`src/rtl/salsa_pkg.sv`:
```
// Shared types and constants for the Salsa20 stream controller and its keystream buffer.
package salsa_pkg;

  typedef enum logic [2:0] {
    IDLE    = 3'd0,
    LOAD    = 3'd1,
    WAIT    = 3'd2,
    CAPTURE = 3'd3,
    DRAIN   = 3'd4
  } state_t;

  localparam int BLOCK_BYTES = 64;
  localparam int LOAD_WORDS  = 12;
  localparam int IDX_W       = $clog2(BLOCK_BYTES);

  localparam logic [3:0] CFG_KEY_LAST = 4'd7;
  localparam logic [3:0] CFG_NONCE0   = 4'd8;
  localparam logic [3:0] CFG_NONCE1   = 4'd9;
  localparam logic [3:0] CFG_CTR_LO   = 4'd10;
  localparam logic [3:0] CFG_CTR_HI   = 4'd11;

endpackage

```
`src/rtl/salsa_ks_buf.sv`:
```
// 64x8 keystream block buffer: one write port fed by the core, one combinational read port
// for the drain side; clr rewinds both indices so no partial block survives a block change.
module salsa_ks_buf
  import salsa_pkg::*;
(
  input  logic             clk,
  input  logic             reset,
  input  logic             clr,
  input  logic             wr_en,
  input  logic [7:0]       wr_data,
  input  logic             rd_adv,
  output logic [7:0]       rd_data,
  output logic [IDX_W-1:0] wr_idx,
  output logic [IDX_W-1:0] rd_idx
);

  logic [7:0] mem [0:BLOCK_BYTES-1];

  always_ff @(posedge clk) begin
    if (reset || clr) begin
      wr_idx <= '0;
      rd_idx <= '0;
    end else begin
      if (wr_en) wr_idx <= wr_idx + 1'b1;
      if (rd_adv) rd_idx <= rd_idx + 1'b1;
    end
  end

  always_ff @(posedge clk) begin
    if (wr_en && !reset) mem[wr_idx] <= wr_data;
  end

  assign rd_data = mem[rd_idx];

endmodule

```
`src/rtl/salsa_stream_ctrl.sv`:
```
// Salsa20 block controller: loads key/nonce/counter into the core, buffers its 64-byte output
// and drains it one byte per msg/out handshake. Define SALSA_XOR_EN to XOR msg_data into out_data.
module salsa_stream_ctrl
  import salsa_pkg::*;
#(
  parameter logic [63:0] CTR_INIT = 64'h0
) (
  input  logic        clk,
  input  logic        reset,
  input  logic        cfg_we,
  input  logic [3:0]  cfg_addr,
  input  logic [31:0] cfg_data,
  input  logic        msg_valid,
  input  logic [7:0]  msg_data,
  output logic        msg_ready,
  output logic        out_valid,
  output logic [7:0]  out_data,
  input  logic        out_ready,
  output logic        hash_start,
  output logic [31:0] hash_data_in,
  input  logic        hash_ready,
  input  logic        hash_writes,
  input  logic [7:0]  hash_data_out,
  output logic        busy
);

  state_t            state, state_nxt;
  logic [31:0]       key [0:7];
  logic [31:0]       nonce [0:1];
  logic [63:0]       ctr;
  logic [3:0]        load_cnt;
  logic [31:0]       load_word;
  logic              buf_clr, buf_wr, rd_adv, ctr_inc;
  logic [7:0]        buf_byte;
  logic [IDX_W-1:0]  wr_idx, rd_idx;

  salsa_ks_buf u_ks_buf (
    .clk     (clk),
    .reset   (reset),
    .clr     (buf_clr),
    .wr_en   (buf_wr),
    .wr_data (hash_data_out),
    .rd_adv  (rd_adv),
    .rd_data (buf_byte),
    .wr_idx  (wr_idx),
    .rd_idx  (rd_idx)
  );

  always_ff @(posedge clk) begin
    if (reset) begin
      state    <= IDLE;
      load_cnt <= '0;
    end else begin
      state    <= state_nxt;
      load_cnt <= (state == LOAD) ? load_cnt + 4'd1 : 4'd0;
    end
  end

  // Configuration is frozen while a block is in flight so a block always uses one key set.
  always_ff @(posedge clk) begin
    if (reset) begin
      for (int i = 0; i < 8; i++) key[i] <= '0;
      nonce[0] <= '0;
      nonce[1] <= '0;
      ctr      <= CTR_INIT;
    end else if (state == IDLE && cfg_we) begin
      if (cfg_addr <= CFG_KEY_LAST) key[cfg_addr[2:0]] <= cfg_data;
      else if (cfg_addr == CFG_NONCE0 || cfg_addr == CFG_NONCE1) nonce[cfg_addr[0]] <= cfg_data;
      else if (cfg_addr == CFG_CTR_LO) ctr[31:0] <= cfg_data;
      else if (cfg_addr == CFG_CTR_HI) ctr[63:32] <= cfg_data;
    end else if (ctr_inc) begin
      ctr <= ctr + 64'd1;
    end
  end

  // key[0] goes out with hash_start; load_cnt then walks the remaining eleven words.
  always_comb begin
    load_word = 32'h0;
    case (load_cnt)
      4'd7:    load_word = nonce[0];
      4'd8:    load_word = nonce[1];
      4'd9:    load_word = ctr[31:0];
      4'd10:   load_word = ctr[63:32];
      default: if (load_cnt < 4'd7) load_word = key[load_cnt[2:0] + 3'd1];
    endcase
  end

  always_comb begin
    state_nxt    = state;
    hash_start   = 1'b0;
    hash_data_in = 32'h0;
    msg_ready    = 1'b0;
    out_valid    = 1'b0;
    buf_clr      = 1'b0;
    buf_wr       = 1'b0;
    rd_adv       = 1'b0;
    ctr_inc      = 1'b0;
    if (!reset) begin
      case (state)
        IDLE: begin
          if (msg_valid && hash_ready) begin
            hash_start   = 1'b1;
            hash_data_in = key[0];
            buf_clr      = 1'b1;
            state_nxt    = LOAD;
          end
        end
        LOAD: begin
          hash_data_in = load_word;
          if (load_cnt == 4'(LOAD_WORDS - 2)) state_nxt = WAIT;
        end
        WAIT: begin
          if (hash_writes) begin
            buf_wr    = 1'b1;
            state_nxt = CAPTURE;
          end
        end
        CAPTURE: begin
          if (hash_writes) begin
            buf_wr = 1'b1;
            if (wr_idx == IDX_W'(BLOCK_BYTES - 1)) begin
              ctr_inc   = 1'b1;
              state_nxt = DRAIN;
            end
          end
        end
        DRAIN: begin
          out_valid = msg_valid;
          msg_ready = out_ready;
          if (msg_valid && out_ready) begin
            rd_adv = 1'b1;
            if (rd_idx == IDX_W'(BLOCK_BYTES - 1)) state_nxt = IDLE;
          end
        end
        default: state_nxt = IDLE;
      endcase
    end
  end

  assign busy = (state != IDLE);

`ifdef SALSA_XOR_EN
  assign out_data = msg_data ^ buf_byte;
`else
  logic unused_msg_data;
  assign unused_msg_data = ^msg_data;
  assign out_data = buf_byte;
`endif

endmodule

```
`config.mk`:
```
export PLATFORM = ihp-sg13g2
export DESIGN_NAME = salsa_stream_ctrl
export DESIGN_NICKNAME = d
export VERILOG_FILES = /design/src/rtl/salsa_pkg.sv /design/src/rtl/salsa_ks_buf.sv /design/src/rtl/salsa_stream_ctrl.sv
export SDC_FILE = /design/constraint.sdc
export NUM_CORES = 1
export LEC_CHECK = 0
export ABC_AREA = 1
export BUFFER_PORTS_ARGS = -buffer_cell sg13g2_buf_2
export CORE_ASPECT_RATIO = 0.75
export CORE_MARGIN = 20
export CORE_UTILIZATION = 55
export DETAILED_ROUTE_END_ITERATION = 6
export GPL_TIMING_DRIVEN = 1
export HOLD_SLACK_MARGIN = 0.03
export PLACE_DENSITY = 0.71
export SYNTH_ARGS = -nofsm -noshare
export SYNTH_HDL_FRONTEND = slang
export SYNTH_SLANG_ARGS = --single-unit
```
`constraint.sdc`:
```
create_clock -name clk -period 3.7 [get_ports clk]
set_input_delay 0.37 -clock clk [delete_from_list [all_inputs] [get_ports clk]]
set_output_delay 0.37 -clock clk [all_outputs]
set_load 0.1 [all_outputs]
```
==> results of run 1 <==
-- layer usage --
metal,part of all wire [%],up-vias,track usage (%),wire [um]
Metal5,0.28,-,0.09602,538
Metal4,3.3,27,0.2572,6327
Metal3,54,1044,26.65,104300
Metal2,42,18237,26.39,82110
Metal1,-,20027,-,-
-- tightest hold or removal path, cell delays in order --
cell and delay, ps:
buf_2 60, inv_1 60, o21ai_1 70
-- worst max-delay path by stage --
stage | depth (start not counted) | endpoint | from
after global placement | 14 | ctr[60] | ctr[0]
final | 13 | out_data[6] | flop
after global routing | 13 | out_data[6] | flop
after detailed placement | 14 | ctr[60] | ctr[1]
after floorplan | 10 | hash_data_in[15] | state[0]
after CTS | 13 | out_data[6] | flop
-- state kept, by name, indices dropped and copies added, names as in the netlist, named ones only --
name	count
ctr	64
key	256
load_cnt	4
u_ks_buf.mem	512
state	3
nonce	64
u_ks_buf.rd_idx	6
u_ks_buf.wr_idx	6
-- Yosys cell counts --
cell type	number	area, um^2
a21o_1	44	558.8
a21oi_1	313	2840
a21oi_2	1	14.52
a221oi_1	76	1103
a22oi_1	114	1237
and2_1	16	145.2
and2_2	1	10.89
and3_1	8	101.6
buf_1	484	3513
buf_16	1	45.36
buf_2	76	689.5
buf_4	10	145.2
buf_8	2	47.17
dfrbpq_1	921	45120
inv_1	270	1470
inv_2	2	14.52
mux2_1	43	780.2
nand2_1	1235	8963
nand2_2	7	76.20
nand2b_1	112	1016
nand2b_2	1	14.52
nand3_1	189	1715
nand3b_1	35	444.5
nand4_1	32	348.4
nor2_1	170	1234
nor2_2	7	76.20
nor2b_1	17	154.2
nor2b_2	1	12.70
nor3_1	48	435.5
nor3_2	4	65.32
nor4_1	7	76.20
nor4_2	1	21.77
o21ai_1	1061	9625
tiehi	1	7.258
xnor2_1	22	319.3
xor2_1	3	43.55
-- area by class of cell --
class                   count  share of cell area, %
flip-flops and latches    921                  46.00
multi-input cells        3568                  32.05
clock buffers             178                  8.231
tie cells                 921                  6.814
repair buffers            697                  5.394
inverters                 272                  1.513
clock inverters             1               0.005549
-- power breakdown --
part / total [uW] / switching [uW] / internal (uW)
Combinational: 1390 / 1120 / 273
Sequential: 13800 / 72.5 / 13700
Clock: 10300 / 3260 / 7000
Total: 25400 / 4450 / 21000
-- kinds of logic after synthesis --
logic type | count (synthesis)
xor+xnor | 25
compound gates | 1609
mux | 43
flops | 921
simple gates | 1891
buf+inv | 845
other cells | 1
-- stage by stage --
stage / cell area (um^2) / hold slack, ps / setup WS [ps]
floorplan: 89160 / 265.7 / 1157
global placement: 90010 / 274.9 / 910.9
detailed placement: 90010 / 279.3 / 778.2
CTS: 98090 / 122.5 / 426.5
global route: 98090 / 130.9 / 216.2
finish: 98090 / 197.9 / 478.7
==> summary.md, run 1 <==
| Metric | Value |
|---|---|
| Status | `finished, violations left` |
| Failing checks | `fanout limit` |
| Worst-Skew Late Latency | `410 ps` |
| Xor/xnor share of the synthesized area | `0.4400%` |
| Pins Over Slew Limit | `0` |
| Routed vias/inst | `5.998` |
| Worst Tran Pin Value | `1028 ps` |
| Crit-path cells | `buf_1 > buf_1 > buf_1 > buf_1 > buf_1 > buf_1 > a21oi_1 > a221oi_1 > o21ai_1 > nand3b_1 > nand2_1 > o21ai_1 > buf_2` |
| CP max stage delay | `360 ps` |
| DRT iter0 DRCs | `2,104` |
| Setup TNS | `0 ps` |
| Worst Hold Path EP | `key[5][6]` |
| Root Buffer | `buf_16` |
| Critical path startpoint category | `flop` |
| Postcts setup bufs | `0` |
| PostCTS Resize Cnt | `0` |
| Top cell by count, worst path | `buf_1` |
| Worst reg2reg path startpoint | `ctr[0]` |
| Vias in the first global route | `40,398` |
| Final nets | `6,605` |
| Peak VDD IR | `8.683 mV` |
| Final core occ | `65.99%` |
| Drc violations | `0` |
| CTS tree | `built` |
| Antenna Nets Post-Route | `0` |
| CTS Buf Count | `165` |
| Initial antenna violation count | `0` |
| Non-Filler Instances | `6,558` |
| Detailed Place HPWL | `149,600 um` |
| Simple-gate share of the synthesized area | `18.08%` |
| Hold Path Depth | `3` |
| Clk pin slew, worst setup/hold paths | `20 ps` |
| Share of layout cells above drive strength 1 | `5.002%` |
| HP Class | `input pin to flop` |
| Area occupied by multi-input gates | `31,440 um^2` |
| Final setup viols | `0` |
| Commonest cells after routing, fill and taps aside | `nand2_1 (1,235), o21ai_1 (1,061), dfrbpq_1 (921), tiehi (921), buf_1 (572)` |
| Leak pwr | `3.691 uW` |
| Largest family of logic cells by synthesized area | `compound AO/OA/AOI/OAI gates` |
| Synthesized area | `82,490 um^2` |
| First-pass GRT wire length | `289,900 um` |
| Yosys reg bits | `921` |
| Tap Cells | `0` |
| Slowest-stage cell, CP | `dfrbpq_1` |
| R2r setup slk | `620 ps` |
| Fmax | `310.4 MHz` |
| Sequential fraction of the synthesis area | `54.70%` |
| Crit Path Category | `flop to primary output` |
| Crit path capture type | `primary output` |
| Min-delay src | `cfg_data[6]` |
| GRT Residual Overflow | `0` |
| Commonest non-fill, non-tap cell in the layout | `nand2_1` |
| I/O pin cnt | `103` |
| Placed instance count | `6,379` |
| Cts hold-fix bufs | `0` |
| Maximum root-to-sink buffer count | `4` |
| Std-Cell Rows | `88` |
| Mux contribution to synthesized area | `0.9459%` |
| Die Wd | `487.2 um` |
| Critical path arrival | `2850 ps` |
| Synth warn | `1` |
| Rel. slew slack | `58.99%` |
| CTS Sinks | `921` |
| Via count | `39,335` |
| Worst-path fanout max | `8` |
| Max Cap Violations | `0` |
| Post-synthesis cell count | `5,335` |
| CTS H-tree depth | `5` |
| WL final | `193,300 um` |
| Buf/Inv on CP | `7` |
| Diode count | `0` |
| Fin crit share | `87.06%` |
| Largest net degree at the start of global routing | `17` |
| DIE HEIGHT | `375.4 um` |
| GRT Resource Usage Total | `13.39%` |
| Worst r2r dst | `ctr[60]` |
| Die Area | `182,900 um^2` |
| Starting density of the core | `55.49%` |
| CP top delay family | `buffers and inverters` |
| WL/cell | `29.48 um` |
| Power per standard cell area | `259.2 nW/um^2` |
| 1st-pass router iterations | `5` |
| Tot Pwr | `25,420 uW` |
| Sequential Area | `45,120 um^2` |
| Final min period | `3221 ps` |
| Core footprint | `148,700 um^2` |
| Gpl congestion | `0.5100` |
| Worst EP required | `3330 ps` |
| Filler cell count | `7,356` |
| Reg2Reg Depth | `14` |
| Post-synthesis compound-gate area fraction | `18.64%` |
| Port Buffers | `94` |
| RSZ-0062 raised after global routing | `no` |
| Max-fanout violation count | `1` |
| Final hold violation count | `0` |
| Syn avg cell area | `15.46 um^2` |
| Distinct cells, synth | `36` |
| Skew final | `6.849 ps` |
| Synth-to-layout area growth | `18.92%` |
Power figures use the tool's default switching activity.
==> run 2: changes to the inputs <==
--- a/config.mk
+++ b/config.mk
@@ -7,13 +7,15 @@
 export LEC_CHECK = 0
 export ABC_AREA = 1
 export BUFFER_PORTS_ARGS = -buffer_cell sg13g2_buf_2
+export CELL_PAD_IN_SITES_DETAIL_PLACEMENT = 0
+export CELL_PAD_IN_SITES_GLOBAL_PLACEMENT = 2
 export CORE_ASPECT_RATIO = 0.75
 export CORE_MARGIN = 20
-export CORE_UTILIZATION = 55
+export CORE_UTILIZATION = 45
 export DETAILED_ROUTE_END_ITERATION = 6
 export GPL_TIMING_DRIVEN = 1
 export HOLD_SLACK_MARGIN = 0.03
-export PLACE_DENSITY = 0.71
+export PLACE_DENSITY = 0.85
 export SYNTH_ARGS = -nofsm -noshare
 export SYNTH_HDL_FRONTEND = slang
 export SYNTH_SLANG_ARGS = --single-unit
==> run 2 against run 1 <==
The flow still finishes with violations (fanout limit). Sequential share of layout area fell by 0.093 points. Setup slack got worse by 18 ps. Maximum frequency fell by 0.56%. Final area rose by 0.20%. Critical path type unchanged. Critical endpoint is now out_data[2]. Largest cell class unchanged. Largest power group unchanged.
==> summary.md, run 2 (synthesis gave the netlist of run 1 again) <==
| Metric | Value |
|---|---|
| Status | `finished, violations left` |
| Failing checks | `fanout limit` |
| Starting density of the core | `45.55%` |
| Std-Cell Rows | `97` |
| Worst EP required | `3330 ps` |
| Initial antenna violation count | `0` |
| 1st-pass router iterations | `5` |
| Vias in the first global route | `39,992` |
| GRT Residual Overflow | `0` |
| Min-delay src | `reset` |
| Fin area | `98,290 um^2` |
| Levels on crit path | `12` |
| Fin crit share | `87.55%` |
| Place WS | `815.5 ps` |
| Non-Filler Instances | `6,581` |
| DRT iter0 DRCs | `1,589` |
| Commonest non-fill, non-tap cell in the layout | `nand2_1` |
| Critical path startpoint category | `flop` |
| Placed instance count | `6,402` |
| Max-fanout violation count | `1` |
| WL final | `205,500 um` |
| Buf/Inv on CP | `5` |
| Synth-to-layout area growth | `19.16%` |
| Top reg by flops | `u_ks_buf.mem` |
| Peak VDD IR | `10.89 mV` |
| Antenna Nets Post-Route | `0` |
| Drc violations | `0` |
| Pins Over Slew Limit | `0` |
| Clk pin slew, worst setup/hold paths | `20 ps` |
| Worst-Skew Late Latency | `420 ps` |
| Root Buffer | `buf_16` |
| Port Buffers | `94` |
| Worst reg2reg path startpoint | `ctr[1]` |
| Die Wd | `534.4 um` |
| Leak pwr | `5.647 uW` |
| Fmax | `308.7 MHz` |
| Final setup viols | `0` |
| CTS Buf Count | `165` |
| Worst-path fanout max | `7` |
| Gpl congestion | `0.4845` |
| Critical path arrival | `2870 ps` |
| Rel. slew slack | `60.11%` |
| Final hold violation count | `0` |
| CP top delay family | `buffers and inverters` |
| Setup TNS | `0 ps` |
| Crit path capture type | `primary output` |
| I/O pin cnt | `103` |
| Via count | `38,382` |
| GRT Resource Usage Total | `11.85%` |
| Setup ws final | `460.5 ps` |
| Worst Tran Pin Value | `1000 ps` |
| Commonest cells after routing, fill and taps aside | `nand2_1 (1,235), o21ai_1 (1,061), dfrbpq_1 (921), tiehi (921), buf_1 (594)` |
| Diode count | `0` |
| Routed vias/inst | `5.832` |
| CP max stage delay | `340 ps` |
| Tap Cells | `0` |
| Maximum root-to-sink buffer count | `4` |
| Die Area | `219,500 um^2` |
| PostCTS Resize Cnt | `0` |
| Final min period | `3240 ps` |
| Max FFs per register | `512` |
| Core footprint | `181,100 um^2` |
| Detailed Place HPWL | `159,300 um` |
| RSZ-0062 raised after global routing | `no` |
| First-pass GRT wire length | `301,200 um` |
| Max Cap Violations | `0` |
| Final nets | `6,628` |
| Cts hold-fix bufs | `0` |
| Slowest-stage cell, CP | `dfrbpq_1` |
| CTS H-tree depth | `5` |
| CTS tree | `built` |
| Share of layout cells above drive strength 1 | `4.999%` |
| Biggest regs | `u_ks_buf.mem: 512 flops, key: 256 flops` |
| Power per standard cell area | `259.7 nW/um^2` |
| HP Class | `input pin to flop` |
| Largest net degree at the start of global routing | `17` |
| Crit-path cells | `inv_1 > buf_2 > buf_1 > buf_1 > nand2_1 > a21oi_1 > nor3_1 > o21ai_1 > a21oi_1 > o21ai_1 > nand2_1 > buf_2` |
| Reg2Reg Depth | `14` |
| Skew final | `18.47 ps` |
| WL/cell | `31.23 um` |
| DIE HEIGHT | `410.8 um` |
| DP Area | `90,210 um^2` |
| Postcts setup bufs | `0` |
| Crit Path Category | `flop to primary output` |
| CTS Sinks | `921` |
| Final core occ | `54.28%` |
| Hold Path Depth | `2` |
==> run 2: layout make-up <==
type                    count  area (um^2)
inverters                 272         1484
clock inverters             1        5.443
fillers                 10214        82810
tie cells                 921         6684
repair buffers            720         5490
flip-flops and latches    921        45120
multi-input cells        3568        31440
clock buffers             178         8074
==> run 2: worst register-to-register path, stage delays in order, from the launching register on <==
cell      delay (ps)
dfrbpq_1         240
nand3_1          200
nor3_2           130
nand4_1          250
nor3_1           380
nand4_1          170
buf_1            150
nor3_2           220
nand4_1          390
nor2_2           180
nand2_2          110
nor2_1            80
xnor2_1          110
nand2_2           50
a21oi_1           60
==> run 2: worst paths after layout <==
check	to	slack [ps]
worst max-delay path	out_data[2]	460
worst min-delay path	state[1]	220
worst max register to register	ctr[60]	870
worst min register to register	u_ks_buf.mem[60][7]	280
==> run 2: layer usage <==
metal	GRT usage, %	wire (um)	vias to the layer above
Metal3	24.20	114700	516
Metal2	22.79	87160	17761
Metal4	0.02053	3151	16
Metal1	-	-	20089
Metal5	0.07168	468	-
==> run 2: power by group <==
| group | total, uW | switching [uW] | internal, uW |
|---|---|---|---|
| clock | 10300 | 3340 | 7000 |
| sequential | 13800 | 68.5 | 13700 |
| combinational | 1420 | 1140 | 276 |
| total | 25500 | 4550 | 21000 |
==> run 2: through the flow <==
step                      total power [uW]  hold WS [ps]
final                                25530         215.7
after global routing                 26110         164.0
after CTS                            25560         133.0
after detailed placement             15280         279.3
after global placement               15270         274.7
after floorplan                      14720         265.7
==> run 3: changes to the inputs <==
--- a/config.mk
+++ b/config.mk
@@ -8,10 +8,10 @@
 export ABC_AREA = 1
 export BUFFER_PORTS_ARGS = -buffer_cell sg13g2_buf_2
 export CELL_PAD_IN_SITES_DETAIL_PLACEMENT = 0
-export CELL_PAD_IN_SITES_GLOBAL_PLACEMENT = 2
+export CELL_PAD_IN_SITES_GLOBAL_PLACEMENT = 1
 export CORE_ASPECT_RATIO = 0.75
-export CORE_MARGIN = 20
-export CORE_UTILIZATION = 45
+export CORE_MARGIN = 35
+export CORE_UTILIZATION = 54
 export DETAILED_ROUTE_END_ITERATION = 6
 export GPL_TIMING_DRIVEN = 1
 export HOLD_SLACK_MARGIN = 0.03
==> run 3 against run 2 <==
The flow still finishes with violations (fanout limit). Highest routed layer unchanged. Sequential share of layout area barely moved. Critical endpoint is now hash_data_in[1]. Clock skew shrank 6.8 ps. Flip-flop and latch count is the same. Global-route usage decreased by 0.22 points. Count of clock-buffer cells in the layout unchanged. Die area is 3.0% lower. Cell count about the same. Sequential power hardly changed. Critical path type unchanged. Core utilization rose by 11 points.
==> summary.md, run 3 (synthesis gave the netlist of run 1 again) <==
| Metric | Value |
|---|---|
| Status | `finished, violations left` |
| Failing checks | `fanout limit` |
| Die Wd | `521.3 um` |
| Die Area | `212,900 um^2` |
| RSZ-0062 raised after global routing | `no` |
| DRT iter0 DRCs | `1,924` |
| Initial antenna violation count | `0` |
| Core footprint | `150,100 um^2` |
| Fin crit share | `88.46%` |
| Final hold violation count | `0` |
| 1st-pass router iterations | `5` |
| CP startpoint | `load_cnt[0]` |
| Largest net degree at the start of global routing | `17` |
| Critical path arrival | `2900 ps` |
| Worst-path fanout max | `8` |
| Postcts setup bufs | `0` |
| Clk pin slew, worst setup/hold paths | `20 ps` |
| Rel. slew slack | `58.26%` |
| Skew final | `11.65 ps` |
| Share of layout cells above drive strength 1 | `4.836%` |
| Worst Tran Pin Value | `1047 ps` |
| CP top delay family | `buffers and inverters` |
| Hold Path Depth | `3` |
| Via count | `38,634` |
| Slowest-stage cell, CP | `nor2_1` |
| Commonest non-fill, non-tap cell in the layout | `nand2_1` |
| DP Area | `90,140 um^2` |
| DIE HEIGHT | `408.5 um` |
| HP Class | `input pin to flop` |
| Worst reg2reg path startpoint | `ctr[1]` |
| Peak VDD IR | `19.36 mV` |
| GRT Resource Usage Total | `11.63%` |
| Gpl congestion | `0.4959` |
| CP max stage delay | `350 ps` |
| Final min period | `3273 ps` |
| Placed instance count | `6,397` |
| Worst-Skew Late Latency | `410 ps` |
| Max FFs per register | `512` |
| Detailed Place HPWL | `154,000 um` |
| Synth-to-layout area growth | `19.08%` |
| Critical path startpoint category | `flop` |
| WL/cell | `29.91 um` |
| CTS H-tree depth | `5` |
| Max Cap Violations | `0` |
| WL final | `196,700 um` |
| Filler cell count | `7,535` |
| Crit path capture type | `primary output` |
| Port Buffers | `94` |
| CTS Buf Count | `165` |
| Crit-path cells | `inv_1 > nor2_1 > buf_2 > buf_1 > buf_1 > a22oi_1 > nand3_1 > nand3b_1 > nand3_1 > o21ai_1 > o21ai_1 > buf_2` |
| Setup TNS | `0 ps` |
| Drc violations | `0` |
| First-pass GRT wire length | `290,600 um` |
| I/O pin cnt | `103` |
| Diode count | `0` |
| Antenna Nets Post-Route | `0` |
| Fin area | `98,220 um^2` |
| Std-Cell Rows | `88` |
| Top reg by flops | `u_ks_buf.mem` |
| Reg2Reg Depth | `13` |
| Starting density of the core | `54.96%` |
| Tap Cells | `0` |
| Fmax | `305.5 MHz` |
| Buf/Inv on CP | `5` |
| Maximum root-to-sink buffer count | `4` |
| Commonest cells after routing, fill and taps aside | `nand2_1 (1,235), o21ai_1 (1,061), dfrbpq_1 (921), tiehi (921), buf_1 (600)` |
| Max-fanout violation count | `1` |
| GRT Residual Overflow | `0` |
| Pins Over Slew Limit | `0` |
| Final core occ | `65.44%` |
| Leak pwr | `3.756 uW` |
| Non-Filler Instances | `6,576` |
| Cts hold-fix bufs | `0` |
| CTS Sinks | `921` |
| PostCTS Resize Cnt | `0` |
| Crit Path Category | `flop to primary output` |
| Final nets | `6,623` |
| Power per standard cell area | `259.3 nW/um^2` |
| Vias in the first global route | `39,416` |
| Routed vias/inst | `5.875` |
| CTS tree | `built` |
| Worst EP required | `3330 ps` |
| Root Buffer | `buf_16` |
| Min-delay src | `cfg_data[13]` |
| Levels on crit path | `12` |
| Biggest regs | `u_ks_buf.mem: 512 flops, key: 256 flops` |
| Final setup viols | `0` |
==> run 3: area by class of cell <==
cell class              instances  area (um^2)  share of cell area, %
flip-flops and latches        921        45120                  45.94
multi-input cells            3568        31440                  32.01
clock buffers                 178         8074                  8.220
tie cells                     921         6684                  6.805
repair buffers                715         5420                  5.518
inverters                     272         1484                  1.511
clock inverters                 1        5.443               0.005542
==> run 3: final timing paths <==
check	endpoint	slack, ps
setup / recovery	hash_data_in[1]	430
hold / removal	key[4][13]	240
setup reg to reg	ctr[60]	730
hold reg to reg	u_ks_buf.mem[7][1]	280
==> run 3: report_power, final <==
part | internal (uW) | switching [uW] | total (uW)
logic | 274 | 1130 | 1410
registers | 13700 | 69.9 | 13800
clock network | 7000 | 3280 | 10300
total | 21000 | 4490 | 25500
==> run 3: per-stage QoR <==
stage	power (uW)	hold WS (ps)	worst slack [ps]
final	25470	241.2	427.1
after global routing	25970	179.4	282.5
after CTS	25420	143.3	488.5
after detailed placement	15250	278.6	767.9
after global placement	15240	274.6	823.7
after floorplan	14720	265.7	1157
==> run 3: worst register-to-register path, stage delays in order, from the launching register on <==
cell and delay (ps):
dfrbpq_1 240, nand3_1 180, nor3_2 120, nand4_1 270, nor3_1 420, nand4_1 370
nor3_2 260, nand4_1 410, nor2_2 180, nand2_2 90, nor2_1 80, xnor2_1 110
nand2_2 50, a21oi_1 70
==> run 3: routing by layer <==
| layer | vias to the layer above | track usage, % | wire length [um] |
|---|---|---|---|
| Metal1 | 20089 | - | - |
| Metal2 | 17785 | 22.94 | 84720 |
| Metal3 | 722 | 23.30 | 107300 |
| Metal4 | 38 | 0.02904 | 4078 |
| Metal5 | - | 0.06926 | 640 |
